==> src/rtl/seven_seg_scan_driver.sv <==
// seven_seg_scan_driver
//   Converts a 16-bit binary value to four BCD digits with a sequential
//   shift-add-3 engine. The digits are then time-multiplexed onto one shared
//   7-segment bus with four one-hot digit enables.
//
//   Optional build macro: SEVEN_SEG_BLANK_LEADING_ZERO_EN
//     When defined, digits above the most-significant non-zero digit are
//     driven dark. Digit 0 is never blanked.
//     When undefined, all four digits are always decoded.
//
//   Parameters:
//     SCAN_DIV  clk cycles each digit stays enabled (1..65535)
//     DIGITS    number of scanned digits, must be 4
//
//   Ports:
//     clk       system clock
//     reset_n   asynchronous active-low reset
//     value_in  binary value, sampled when load is seen in IDLE
//     load      single-cycle load strobe
//     busy      high while a conversion is in flight
//     overflow  last accepted value_in was above 9999 (display clamped)
//     led_out   segments {g,f,e,d,c,b,a}, active-high, registered
//     digit_en  one-hot digit enable, bit 0 = ones digit, registered
module seven_seg_scan_driver #(
    parameter int SCAN_DIV = 1000,
    parameter int DIGITS   = 4
) (
    input  logic        clk,
    input  logic        reset_n,
    input  logic [15:0] value_in,
    input  logic        load,
    output logic        busy,
    output logic        overflow,
    output logic [6:0]  led_out,
    output logic [3:0]  digit_en
);

    localparam logic [15:0] LP_PRESC_MAX = 16'(SCAN_DIV - 1);
    localparam logic [1:0]  LP_IDX_MAX   = 2'(DIGITS - 1);
    localparam logic [15:0] LP_CLAMP     = 16'd9999;

    typedef enum logic {IDLE, CONVERT} state_t;

    state_t      r_state;
    logic [15:0] r_bin;
    logic [15:0] r_bcd;
    logic [3:0]  r_cnt;
    logic [15:0] r_disp;
    logic [15:0] r_presc;
    logic [1:0]  r_idx;

    logic [15:0] w_bcd_adj;
    logic [15:0] w_bcd_next;
    logic [3:0]  w_nib;
    logic        w_blank;

    // Add-3 correction on every nibble that would reach 10+ after doubling.
    always_comb begin
        w_bcd_adj = r_bcd;
        for (int i = 0; i < 4; i++) begin
            if (r_bcd[4*i +: 4] >= 4'd5)
                w_bcd_adj[4*i +: 4] = r_bcd[4*i +: 4] + 4'd3;
        end
    end

    assign w_bcd_next = {w_bcd_adj[14:0], r_bin[15]};

    // Conversion FSM. The display register is written only on the 16th
    // shift, so the scan never sees a partially converted value.
    always_ff @(posedge clk or negedge reset_n) begin
        if (!reset_n) begin
            r_state  <= IDLE;
            busy     <= 1'b0;
            overflow <= 1'b0;
            r_bin    <= '0;
            r_bcd    <= '0;
            r_cnt    <= '0;
            r_disp   <= '0;
        end else begin
            case (r_state)
                IDLE: begin
                    if (load) begin
                        r_bin    <= (value_in > LP_CLAMP) ? LP_CLAMP : value_in;
                        overflow <= (value_in > LP_CLAMP);
                        r_bcd    <= '0;
                        r_cnt    <= '0;
                        busy     <= 1'b1;
                        r_state  <= CONVERT;
                    end
                end
                CONVERT: begin
                    r_bcd <= w_bcd_next;
                    r_bin <= {r_bin[14:0], 1'b0};
                    r_cnt <= r_cnt + 4'd1;
                    if (r_cnt == 4'd15) begin
                        r_disp  <= w_bcd_next;
                        busy    <= 1'b0;
                        r_state <= IDLE;
                    end
                end
                default: r_state <= IDLE;
            endcase
        end
    end

    // Scan prescaler and digit index; free-running, independent of the FSM.
    always_ff @(posedge clk or negedge reset_n) begin
        if (!reset_n) begin
            r_presc <= '0;
            r_idx   <= '0;
        end else if (r_presc == LP_PRESC_MAX) begin
            r_presc <= '0;
            r_idx   <= (r_idx == LP_IDX_MAX) ? 2'd0 : r_idx + 2'd1;
        end else begin
            r_presc <= r_presc + 16'd1;
        end
    end

    assign w_nib = r_disp[{r_idx, 2'b00} +: 4];

`ifdef SEVEN_SEG_BLANK_LEADING_ZERO_EN
    // A digit is dark when it and every digit above it are zero.
    always_comb begin
        w_blank = 1'b0;
        case (r_idx)
            2'd1:    w_blank = (r_disp[15:4]  == 12'd0);
            2'd2:    w_blank = (r_disp[15:8]  == 8'd0);
            2'd3:    w_blank = (r_disp[15:12] == 4'd0);
            default: w_blank = 1'b0;
        endcase
    end
`else
    assign w_blank = 1'b0;
`endif

    function automatic logic [6:0] seg_decode(input logic [3:0] n);
        case (n)
            4'd0:    seg_decode = 7'h3F;
            4'd1:    seg_decode = 7'h06;
            4'd2:    seg_decode = 7'h5B;
            4'd3:    seg_decode = 7'h4F;
            4'd4:    seg_decode = 7'h66;
            4'd5:    seg_decode = 7'h6D;
            4'd6:    seg_decode = 7'h7D;
            4'd7:    seg_decode = 7'h07;
            4'd8:    seg_decode = 7'h7F;
            4'd9:    seg_decode = 7'h6F;
            default: seg_decode = 7'h00;
        endcase
    endfunction

    // Registered pad outputs, one cycle behind the index / display register.
    always_ff @(posedge clk or negedge reset_n) begin
        if (!reset_n) begin
            digit_en <= 4'b0001;
            led_out  <= 7'h3F;
        end else begin
            digit_en <= 4'b0001 << r_idx;
            led_out  <= w_blank ? 7'h00 : seg_decode(w_nib);
        end
    end

endmodule
==> config.mk <==
export PLATFORM = asap7
export DESIGN_NAME = seven_seg_scan_driver
export DESIGN_NICKNAME = d
export VERILOG_FILES = /design/src/rtl/seven_seg_scan_driver.sv
export SDC_FILE = /design/constraint.sdc
export NUM_CORES = 1
export LEC_CHECK = 0
export ABC_CLOCK_PERIOD_IN_PS = 210
export BUFFER_PORTS_ARGS = -buffer_cell BUFx4_ASAP7_75t_R
export CORE_MARGIN = 1
export CORE_UTILIZATION = 40
export CORNER = BC
export CTS_BUF_LIST = BUFx8_ASAP7_75t_R
export DETAILED_ROUTE_END_ITERATION = 6
export PLACE_DENSITY_LB_ADDON = 0.2
export SYNTH_ARGS = -nofsm -noshare
export SYNTH_HDL_FRONTEND = slang
export SYNTH_SLANG_ARGS = --single-unit
==> constraint.sdc <==
# times in ps, capacitances in fF
create_clock -name clk -period 210 [get_ports clk]
set_input_delay 42 -clock clk [delete_from_list [all_inputs] [get_ports clk]]
set_output_delay 42 -clock clk [all_outputs]
set_load 0.5 [all_outputs]
# Yosys cells after proc, flatten, opt, wreduce, memory -nomap -nowiden
# Memories as Yosys holds them, arrays and structs flattened. A register that Yosys moved wholly into a read port is not among the register bits.
# Index checks and enable logic that the tools add are counted.
# W data, S select, Z words.
totals:
  ff_bits: 77
  latchBits: 0
  mem_bits_rw: 0
  romBits: 112
  input_bits: 19
  out_inout_bits: 13
  n_memories: 1
memory_table:
  columns: ["memory", "depth", "width", "read_ports", "rd_ports_with_merged_regs", "wr", "line", "text"]
  rows:
  - ["(name not given)", 16, 7, 1, 1, 0, "137", "case (n)"]
classes:
  add_sub_neg: 7
  multipliers: 0
  n_div: 0
  magnitude_cmp: 5
  eq_ne: 5
  shift: 2
  n_mux: 19
  bitwise_logic: 1
  n_reduce_logical: 4
op_table:
  columns: ["operator", "n"]
  rows:
  - ["$mux W16", 4]
  - ["$pmux W16 S2", 2]
  - ["$add A16 B1 Y16 const B", 1]
  - ["$eq A16 B10 Y1 const B", 1]
  - ["$ge A4 B3 Y1 const B", 4]
  - ["$gt A16 B14 Y1 const B", 1]
  - ["$mux W4", 4]
  - ["$shiftx A16 B5 Y4", 1]
  - ["$add A4 B2 Y4 const B", 3]
  - ["$pmux W4 S2", 1]
  - ["$reduce_and A2 Y1", 3]
  - ["$add A4 B1 Y4 const B", 1]
  - ["$eq A4 B4 Y1 const B", 1]
  - ["$mux W1", 4]
  - ["$pmux W1 S2", 2]
  - ["$shl A1 B2 Y4 const A", 1]
  - ["$add A3 B2 Y3 const B", 1]
  - ["$mux W3", 1]
  - ["$add A2 B1 Y2 const B", 1]
  - ["$eq A2 B2 Y1 const B", 1]
  - ["$mux W2", 1]
  - ["$ne A2 B1 Y1 const B", 1]
  - ["$ne A2 B2 Y1 const B", 1]
  - ["$logic_not A1 Y1", 1]
  - ["$not A1 Y1", 1]

# Logic depth before layout (Yosys ltp)
# Gate-level depths: netlist (run 1).
depth:
  depth_word: 4
  mapped_depth: 6
  depth_no_buf: 5

# Worst setup path before layout (run 1)
# OpenSTA, ideal clock, no wires.
synth_timing:
  kind: "reg2reg"
  startpoint: "register r_presc[0]"
  endpoint: "register r_presc[15]"
  setup_time_ps: 14.7
  arrival_time_ps: 199.0
  required_time_ps: 195.3
  path_slack_ps: -3.7
  stages_incl_launch_ff: 6
  n_path_buf: 0
  path_cell_list: "DFFASRHQNx1 OR5x1 OR2x2 OR4x1 OR3x1 XOR2x2"
synth_via:
  elab_chain_cells: 2
  word_cells_on_any_way: 3
  cone_classes: "add/sub (1); eq/ne (1); mux (1)"
synth_lines:
  columns: ["element", "line", "text"]
  rows:
  - ["from (decl)", "49", "logic [15:0] r_presc;"]
  - ["from (signal assigned)", "115", "r_presc <= r_presc + 16'd1;"]
  - ["$add A16 B1 Y16 / $eq A16 B10 Y1 (equally long branches)", "115, 111", null]
  - ["$mux W16 *", "111", "end else if (r_presc == LP_PRESC_MAX) begin"]
# Mark *: on every way between the ends. The rest lies on a longest branch, timed or not.
# A chain may end at the register's enable or synchronous reset.

# Final worst setup path (run 1)
layout_timing:
  startpoint: "register r_presc[4]"
  endpoint: "register r_presc[15]"
# The elaborated chain is that of the path after synthesis.

==> impl_metrics.yaml, run 1 <==
timing:
  max_freq_mhz: 5070
  final.min_clock_period_ps: 197
  holdWs_ps: 9.85
  worstMarginPinSlew_ps: 127
  fin_tns_setup_ps: 0
  finClkSkew_ps: 3.09
  finalMaxSlewViolations: 0
  hold_violations: 0
  fin_crit_sh_pct: 94.0
  setup_viol: 0
  rsz0062_at_grt: "false"
  slew-limit-headroom_pct: 60.4
yosys:
  netlist_instances: 400
  syn_area_um2: 61.4
  ys_types: 23
  synth.ff_latch_count: 84
  synth.avg_cell_area_um2: 0.153
  yosysSeqAreaShare_pct: 51.9
  yosys_warnings: 1
cts:
  cts_tree: "built"
  cts_resized: 0
  clockBufferDepth: 2
  htree_levels: 3
  numCtsBuffers: 9
  cts_setup_buffers: 0
  clock_latency_ps: 42
  clock_sinks: 84
  clock-root-buffer: "BUFx8"
  cts_hold_buf: 0
  clk_pin_slew_worst_paths_ps: 14
global_routing:
  grt_max_degree: 48
  first_global_vias: 3777
  overflow: 0
  grt_first_pass_wirelength_um: 1720
  grt_use_total_pct: 6.30
pwr:
  netSwitchingFraction_pct: 36.4
  seq_power_share_pct: 40.4
  ir_drop_mv: 6.96
  pwr-share-comb_pct: 42.1
  p_leak_uw: 0.0364
  p_int_uw: 1590
  power.density_nw_per_um2: 33800
  pwr-share-clk_pct: 17.5
  power.switching_uw: 910
routing:
  routed_wl_um: 998
  drt-m2-wl_um: 407
  drtIter0Drc: 86
  wl_per_cell_um: 1.59
  wl_m4_um: 54
  dr_wl_m3_um: 512
  dr_total_vias: 3898
  first_pass_iters: 4
  drc: 0
  antenna_left: 0
  avgViaCountPerCell: 6.23
setup_path:
  r2r_cells: 5
  crit_slowest_cell: "DFFASRHQNx1"
  worstSetupPathType: "reg -> reg"
  path_cells: "OR5x1 -> OR2x2 -> OR4x1 -> OR3x1 -> XOR2x2"
  r2r_slack_ps: 13
  path_buf_inv: 0
  slowest_delay_ps: 47
  cp.depth: 5
  required_ps: 239
  cp-startpoint: "r_presc[4]"
  r2r-end: "r_presc[15]"
  crit_family: "simple AND/OR/NAND/NOR gates"
  worstSetupEndpointType: "register"
  endpoint: "r_presc[15]"
  cp-start-kind: "register"
  r2r-start: "r_presc[4]"
  cp_max_fo: 3
  worstPathArrival_ps: 226
floorplanning:
  die_w_um: 14.4
  start_util_pct: 41.0
  rows: 45
  die_y_um: 14.4
  design.core.area_um2: 150
  pin_count: 32
  dieArea_um2: 207
flow_run:
  maxCapViolCount: 0
cells_and_area:
  most-common-layout-cells: "DFFASRHQNx1 (84), TIEHIx1 (84), INVx1 (44), NAND2x1 (32)"
  diodes: 0
  area_delta_synth_final_pct: 20.4
  nNetsFinal: 550
  nFillCells: 761
  drive_gt1_share_pct: 25.9
placement:
  dpl.hpwl_um: 731
  place_congestion: 0.534
  numPortBuffers: 31
outcome:
  status: "finished, final reports clean"
hold_path:
  min_path_type: "in -> async"
==> how the worst min path moves through the flow <==
| stage | end | slack, ps | cells past startpoint |
|---|---|---|---|
| 2_1_floorplan | digit_en[0] | 16 | 0 |
| 3_3_place_gp | r_bin[15] | 38 | 1 |
| 3_5_place_dp | r_bin[15] | 38 | 1 |
| 4_1_cts | r_bcd[2] | 15 | 1 |
| 5_1_grt | overflow | 14 | 1 |
| 6_report | overflow | 10 | 1 |
==> stage by stage <==
stage | setup WS (ps) | cells | area (µm²) | util [%] | total power [µW]
floorplan | 1.67 | 483 | 65.0 | - | 1890
global placement | 15.0 | 610 | 71.8 | 48.0 | 2060
detailed placement | 13.1 | 610 | 71.8 | 48.0 | 2080
CTS | 11.5 | 626 | 73.9 | 49.4 | 2510
global route | 6.91 | 626 | 73.9 | 49.4 | 2590
finish | 12.6 | 626 | 73.9 | 49.4 | 2500
==> state kept, by name (all words and copies together), names as in the netlist <==
name      count
r_state       1
r_disp       16
overflow      1
digit_en      4
r_bcd        16
r_idx         2
led_out       7
r_bin        16
r_cnt         4
busy          1
r_presc      16
==> power groups by stage <==
stage                     clock network, µW  logic, µW  registers [µW]
after floorplan                           0        893            1000
after global placement                    0       1040            1020
after detailed placement                  0       1050            1020
after CTS                               445       1060            1010
after global routing                    461       1110            1030
final                                   437       1050            1010
==> synthesized netlist by cell type <==
cell type    count  area (µm²)
DFFASRHQNx1     84        31.8
INVx1           43        1.88
NAND2x1         32        2.80
AO21x1          31        2.71
OR3x1           28        2.45
AND2x2          24        2.10
OAI21x1         24        2.80
AND3x1          17        1.49
AOI21x1         16        1.87
BUFx2           15        1.09
OA211x2         15        1.75
OAI22x1         14        2.04
XOR2x2          11        1.76
OR2x2            9       0.787
OA21x2           8       0.816
NOR2x1           7       0.612
OR4x1            6       0.612
XNOR2x2          5       0.802
AO32x1           4       0.467
AND4x1           3       0.306
OR5x1            2       0.233
AO22x1           1       0.131
TIEHIx1          1      0.0437
==> logic make-up after synthesis <==
logic type                count (synthesis)  synth area share (%)
and+or+nand+nor                         128                  18.5
AOI/OAI and AO/OA                       113                  20.5
DFF                                      84                  51.9
buffers and inverters                    58                  4.84
xor gates and xnor gates                 16                  4.18
other                                     1                0.0712
==> metal layers <==
layer / share of wire [%] / vias up / track usage, %
M1: - / 1542 / -
M2: 41 / 2222 / 13.5
M3: 51 / 115 / 13.0
M4: 5.4 / 19 / 1.82
M5: 2.4 / 0 / 2.43
M6: 0 / 0 / 0
M7: 0 / - / 0
==> final cells by class <==
| type | count | area (µm²) | area share, % |
|---|---|---|---|
| Tie cell | 84 | 3.67 | 4.97 |
| Clock buffer | 9 | 1.57 | 2.13 |
| Tap cell | 90 | 2.62 | 3.55 |
| Timing Repair Buffer | 52 | 5.23 | 7.08 |
| Inverter | 43 | 1.88 | 2.55 |
| Sequential cell | 84 | 31.8 | 43.1 |
| Multi-Input combinational cell | 257 | 26.5 | 35.9 |
| Clock inverter | 7 | 0.525 | 0.710 |
Power figures use the tool's default switching activity.
==> run 2, diff against run 1 <==
--- a/config.mk
+++ b/config.mk
@@ -5,6 +5,7 @@
 export SDC_FILE = /design/constraint.sdc
 export NUM_CORES = 1
 export LEC_CHECK = 0
+export ABC_AREA = 1
 export ABC_CLOCK_PERIOD_IN_PS = 210
 export BUFFER_PORTS_ARGS = -buffer_cell BUFx4_ASAP7_75t_R
 export CORE_MARGIN = 1
@@ -13,6 +14,7 @@
 export CTS_BUF_LIST = BUFx8_ASAP7_75t_R
 export DETAILED_ROUTE_END_ITERATION = 6
 export PLACE_DENSITY_LB_ADDON = 0.2
+export SLEW_MARGIN = 15
 export SYNTH_ARGS = -nofsm -noshare
 export SYNTH_HDL_FRONTEND = slang
 export SYNTH_SLANG_ARGS = --single-unit
==> run 2 against run 1 <==
Net effect: sequential cell count did not move; hold slack got worse by 2.5 ps; sequential share of layout area fell by 2.4 points; total power rose by 12%; critical endpoint is now led_out[5]; largest cell class unchanged.
==> impl_metrics.yaml, run 2 <==
timing:
  fin_ws_ps: 12.3
  slew-limit-headroom_pct: 59.8
  hold_violations: 0
  setup_viol: 0
  final.min_clock_period_ps: 198
  max_freq_mhz: 5060
  rsz0062_at_grt: "false"
  fin_tns_setup_ps: 0
  finalMaxSlewViolations: 0
  fin_crit_sh_pct: 94.2
  worstMarginPinSlew_ps: 129
  finClkSkew_ps: 2.72
cells_and_area:
  final_util_pct: 48.0
  area_delta_synth_final_pct: 17.6
  most-common-layout-cells: "DFFASRHQNx1 (84), TIEHIx1 (84), INVx1 (73), NOR2x1 (59), BUFx4 (31)"
  final_cells: 672
  nNetsFinal: 592
  nFillCells: 858
  diodes: 0
  drive_gt1_share_pct: 22.3
routing:
  avgViaCountPerCell: 6.08
  routed_wl_um: 1080
  dr_total_vias: 4089
  antenna_left: 0
  first_pass_iters: 3
  wl_per_cell_um: 1.60
  drtIter0Drc: 118
  drc: 0
cts:
  clock_sinks: 84
  clock_latency_ps: 42
  htree_levels: 3
  numCtsBuffers: 9
  cts_tree: "built"
  cts_setup_buffers: 0
  clock-root-buffer: "BUFx8"
  clockBufferDepth: 2
  clk_pin_slew_worst_paths_ps: 14
floorplanning:
  pin_count: 32
  die_w_um: 14.9
  rows: 47
  start_util_pct: 40.8
  dieArea_um2: 222
  design.core.area_um2: 163
  die_y_um: 14.9
yosys:
  synth.avg_cell_area_um2: 0.148
  synth_comb_area_leader: "simple AND/OR/NAND/NOR gates"
  yosys_warnings: 1
  syn_area_um2: 66.6
  yosysSeqAreaShare_pct: 47.8
  synth_compound_area_share_pct: 18.5
  yosys.area_share.simple_pct: 21.0
  netlist_instances: 449
  yosysMostFrequentCell: "DFFASRHQNx1"
  synth.ff_latch_count: 84
  netlist_top_cells_area: "DFFASRHQNx1 (48%), NOR2x1 (7.8%), INVx1 (4.8%)"
  synthFlopType: "DFFASRHQNx1"
  ys_types: 36
  synth-xor-area-share_pct: 4.84
  synth_top_area_share_pct: 47.8
  synth_top_area_cell: "DFFASRHQNx1"
  async_flop_share_pct: 100
  synthTopCellsByCount: "DFFASRHQNx1 (84), INVx1 (73), NOR2x1 (59)"
  synthAdderAreaFrac_pct: 0
outcome:
  status: "finished, final reports clean"
placement:
  place_congestion: 0.522
  pre_cts_slack_ps: 16.8
  dpl.cell_count: 655
  numPortBuffers: 31
  dpl.hpwl_um: 789
setup_path:
  required_ps: 236
  worstSetupPathType: "reg -> reg"
  r2r_cells: 9
  crit_slowest_cell: "DFFASRHQNx1"
  r2r-end: "led_out[5]"
  r2r-start: "r_idx[0]"
  r2r_slack_ps: 12
  cp_max_fo: 10
  worstPathArrival_ps: 224
  path_cells: "BUFx6f -> INVx6 -> NAND2x2 -> AOI21x1 -> NOR2x2 -> INVx4 -> NOR2x2 -> NOR2x2 -> AOI21x1"
  slowest_delay_ps: 52
  worstSetupEndpointType: "register"
  crit_top_cell: "NOR2x2"
  cp-start-kind: "register"
pwr:
  p_leak_uw: 0.0372
  total_power_uw: 2810
  power.density_nw_per_um2: 35900
  ir_drop_mv: 7.69
hold_path:
  min_path_type: "in -> async"
flow_run:
  maxCapViolCount: 0
global_routing:
  grt_first_pass_wirelength_um: 1860
  overflow: 0
  first_global_vias: 3944
  grt_max_degree: 84
  grt_use_total_pct: 6.42
==> run 2: cell count changes after synthesis, sizes merged, moves of 7 or more <==
cell   previous run  this run
NOR2              7        67
INV              43        80
OR3              28         0
OA211            15         0
AND2             24        12
AO21             31        23
XOR2             11        19
OR2               9         2
==> run 2: worst max-delay path by stage <==
stage	start	end	slack, ps	depth (start not counted)
after floorplan	r_idx[0]	led_out[0]	26	7
final	r_idx[0]	led_out[5]	12	9
after CTS	r_idx[0]	led_out[5]	13	9
after global placement	r_idx[0]	led_out[1]	22	9
after detailed placement	r_idx[0]	led_out[5]	17	9
after global routing	r_idx[0]	led_out[5]	3	9
==> run 2: routing by layer <==
metal  track usage (%)  wire (µm)
M5                2.53         39
M4                1.53         59
M6                   0          0
M7                   0          0
M2                14.5        431
M3                12.8        548
==> run 2: cell type report <==
cell class	instances	area (µm²)	share of cell area (%)
Timing Repair Buffer	44	4.52	5.77
Clock inverter	6	0.467	0.596
Sequential cell	84	31.8	40.7
Clock buffer	10	1.75	2.23
Tie cell	84	3.67	4.69
Tap cell	94	2.74	3.50
Inverter	80	3.79	4.84
Multi-Input combinational cell	270	29.5	37.7
==> run 2: critical path, delay by kind of cell, from the launching register on <==
kind | cells | cell delay [ps]
buffers and inverters | 3 | 44
and+or+nand+nor | 4 | 59
DFF | 1 | 52
AOI/OAI and AO/OA | 2 | 23
==> run 2: repair_timing <==
| item | 4_1_cts | 5_1_grt |
|---|---|---|
| hold buffers | 1 | 0 |
| endpoints found under the hold margin | 1 | 0 |
| setup endpoints to repair | 0 | 0 |
| gates resized for setup | 0 | 0 |
==> run 2: kinds of logic (layout without fill, tap and decap cells) <==
family          after synthesis  after routing
buf+inv                      94            140
simple gates                144            144
xor+xnor                     20             20
compound gates              106            106
other cells                   1             84
flops                        84             84
==> run 2: through the flow <==
| step | instance area, µm² | hold WS, ps |
|---|---|---|
| 2_1_floorplan | 70.2 | 16.2 |
| 3_3_place_gp | 76.0 | 36.8 |
| 3_5_place_dp | 76.0 | 37.9 |
| 4_1_cts | 78.3 | 5.90 |
| 5_1_grt | 78.3 | 4.97 |
| 6_report | 78.3 | 7.36 |
==> run 2: power breakdown <==
part | leakage [µW] | internal [µW] | switching, µW
clock | 0.00185 | 230 | 225
combinational | 0.0259 | 609 | 761
sequential | 0.00948 | 859 | 126
==> run 3, diff against run 2 <==
--- a/config.mk
+++ b/config.mk
@@ -14,6 +14,7 @@
 export CTS_BUF_LIST = BUFx8_ASAP7_75t_R
 export DETAILED_ROUTE_END_ITERATION = 6
 export PLACE_DENSITY_LB_ADDON = 0.2
+export REMOVE_ABC_BUFFERS = 1
 export SLEW_MARGIN = 15
 export SYNTH_ARGS = -nofsm -noshare
 export SYNTH_HDL_FRONTEND = slang
==> run 3 against run 2 <==
Net effect: wire length rose by 1.1%; combinational power barely moved; utilization barely moved; clock skew fell by 0.097 ps; die area did not move; sequential share of layout area barely moved; critical path depth did not move; largest power group unchanged; highest routed layer unchanged.
==> impl_metrics.yaml, run 3 (synthesized netlist as in run 2, its figures left out) <==
placement:
  dpl.cell_count: 652
  placed_area_um2: 75.8
  dpl.hpwl_um: 793
  place_congestion: 0.554
  numPortBuffers: 31
  pre_cts_slack_ps: 26.2
outcome:
  status: "finished, final reports clean"
timing:
  hold_violations: 0
  finClkSkew_ps: 2.62
  slew-limit-headroom_pct: 67.9
  worstMarginPinSlew_ps: 103
  max_freq_mhz: 5380
  final.min_clock_period_ps: 186
  fin_ws_ps: 24.1
  setup_viol: 0
  fin_crit_sh_pct: 88.5
  fin_tns_setup_ps: 0
  rsz0062_at_grt: "false"
  finalMaxSlewViolations: 0
global_routing:
  grt_use_total_pct: 6.32
  grt_max_degree: 49
  first_global_vias: 3915
  overflow: 0
  grt_first_pass_wirelength_um: 1860
cts:
  cts_resized: 0
  clockBufferDepth: 2
  cts_setup_buffers: 0
  cts_tree: "built"
  clock-root-buffer: "BUFx8"
  htree_levels: 3
  clock_sinks: 84
  clk_pin_slew_worst_paths_ps: 14
  clock_latency_ps: 41
  numCtsBuffers: 9
floorplanning:
  pin_count: 32
  dieArea_um2: 222
  rows: 47
  die_w_um: 14.9
  start_util_pct: 40.8
  die_y_um: 14.9
  design.core.area_um2: 163
cells_and_area:
  nNetsFinal: 589
  final_cells: 669
  register_area_um2: 31.8
  drive_gt1_share_pct: 21.9
  most-common-layout-cells: "DFFASRHQNx1 (84), TIEHIx1 (84), INVx1 (73), NOR2x1 (59), BUFx4 (31)"
  diodes: 0
  multi_input_area_um2: 29.5
  nFillCells: 855
  area_delta_synth_final_pct: 17.7
  fin_area_um2: 78.3
routing:
  first_pass_iters: 4
  wl_m4_um: 66
  wl_per_cell_um: 1.63
  drtIter0Drc: 83
  drt-m2-wl_um: 470
  dr_wl_m3_um: 534
  drc: 0
  dr_total_vias: 4113
  avgViaCountPerCell: 6.15
  antenna_left: 0
  routed_wl_um: 1090
setup_path:
  r2r_cells: 9
  r2r_slack_ps: 24
  cp_max_fo: 13
  cp-start-kind: "register"
  worstSetupEndpointType: "register"
  r2r-start: "r_idx[0]"
  required_ps: 237
  r2r-end: "led_out[3]"
  worstSetupPathType: "reg -> reg"
  worstPathArrival_ps: 212
pwr:
  p_leak_uw: 0.0371
  power.density_nw_per_um2: 36500
  total_power_uw: 2860
  ir_drop_mv: 8.07
hold_path:
  min_path_type: "in -> async"
flow_run:
  maxCapViolCount: 0
[run 3: cell types whose count changed in the layout (fill, tap and decap cells not counted)]
| cell | change |
|---|---|
| INVx4 | -2 |
| BUFx8 | +3 |
| BUFx3 | -3 |
| INVx3 | -1 |
[run 3: per-stage QoR]
stage / utilization, % / hold slack (ps)
global placement: 46.5 / 36.7
finish: 48.0 / 11.0
detailed placement: 46.5 / 37.1
global route: 48.0 / 9.69
floorplan: - / 16.2
CTS: 48.0 / 9.62
[run 3: power by group]
group          internal [µW]  switching, µW
Combinational            606            764
Sequential               859            126
Clock                    285            219
[run 3: layout make-up]
class	instances	share of cell area (%)
flip-flops and latches	84	40.7
multi-input cells	270	37.7
repair buffers	41	5.44
inverters	80	4.84
tie cells	84	4.69
well taps	94	3.50
clock buffers	13	2.90
clock inverters	3	0.279
[run 3: worst max-delay path by stage]
| stage | from | to | slack, ps | depth (start not counted) |
|---|---|---|---|---|
| after floorplan | r_state | r_bin[2] | -133 | 6 |
| after CTS | r_idx[0] | led_out[3] | 24 | 9 |
| after global routing | r_idx[0] | led_out[3] | 14 | 9 |
| after detailed placement | r_idx[0] | led_out[3] | 26 | 9 |
| final | r_idx[0] | led_out[3] | 24 | 9 |
| after global placement | r_presc[0] | r_presc[14] | 26 | 6 |
[run 3: what timing repair did]
action                     in CTS  in global routing
setup endpoints to repair       0                  0
hold endpoints to repair        1                  0
hold buffers                    1                  0
[run 3: worst max-delay path, stage by stage (launching register included)]
cell	delay, ps
DFFASRHQNx1	42
BUFx6f	23
INVx6	13
NAND2x2	11
AOI21x1	10
NOR2x2	19
INVx4	8
NOR2x2	13
NOR2x2	15
AOI21x1	12
[run 3: per-layer routing]
metal,track usage [%],part of all wire [%],vias to the layer above
M5,1.87,1.7,0
M3,12.2,49,148
M1,-,-,1591
M4,1.96,6.1,15
M7,0,0,-
M6,0,0,0
M2,14.9,43,2359
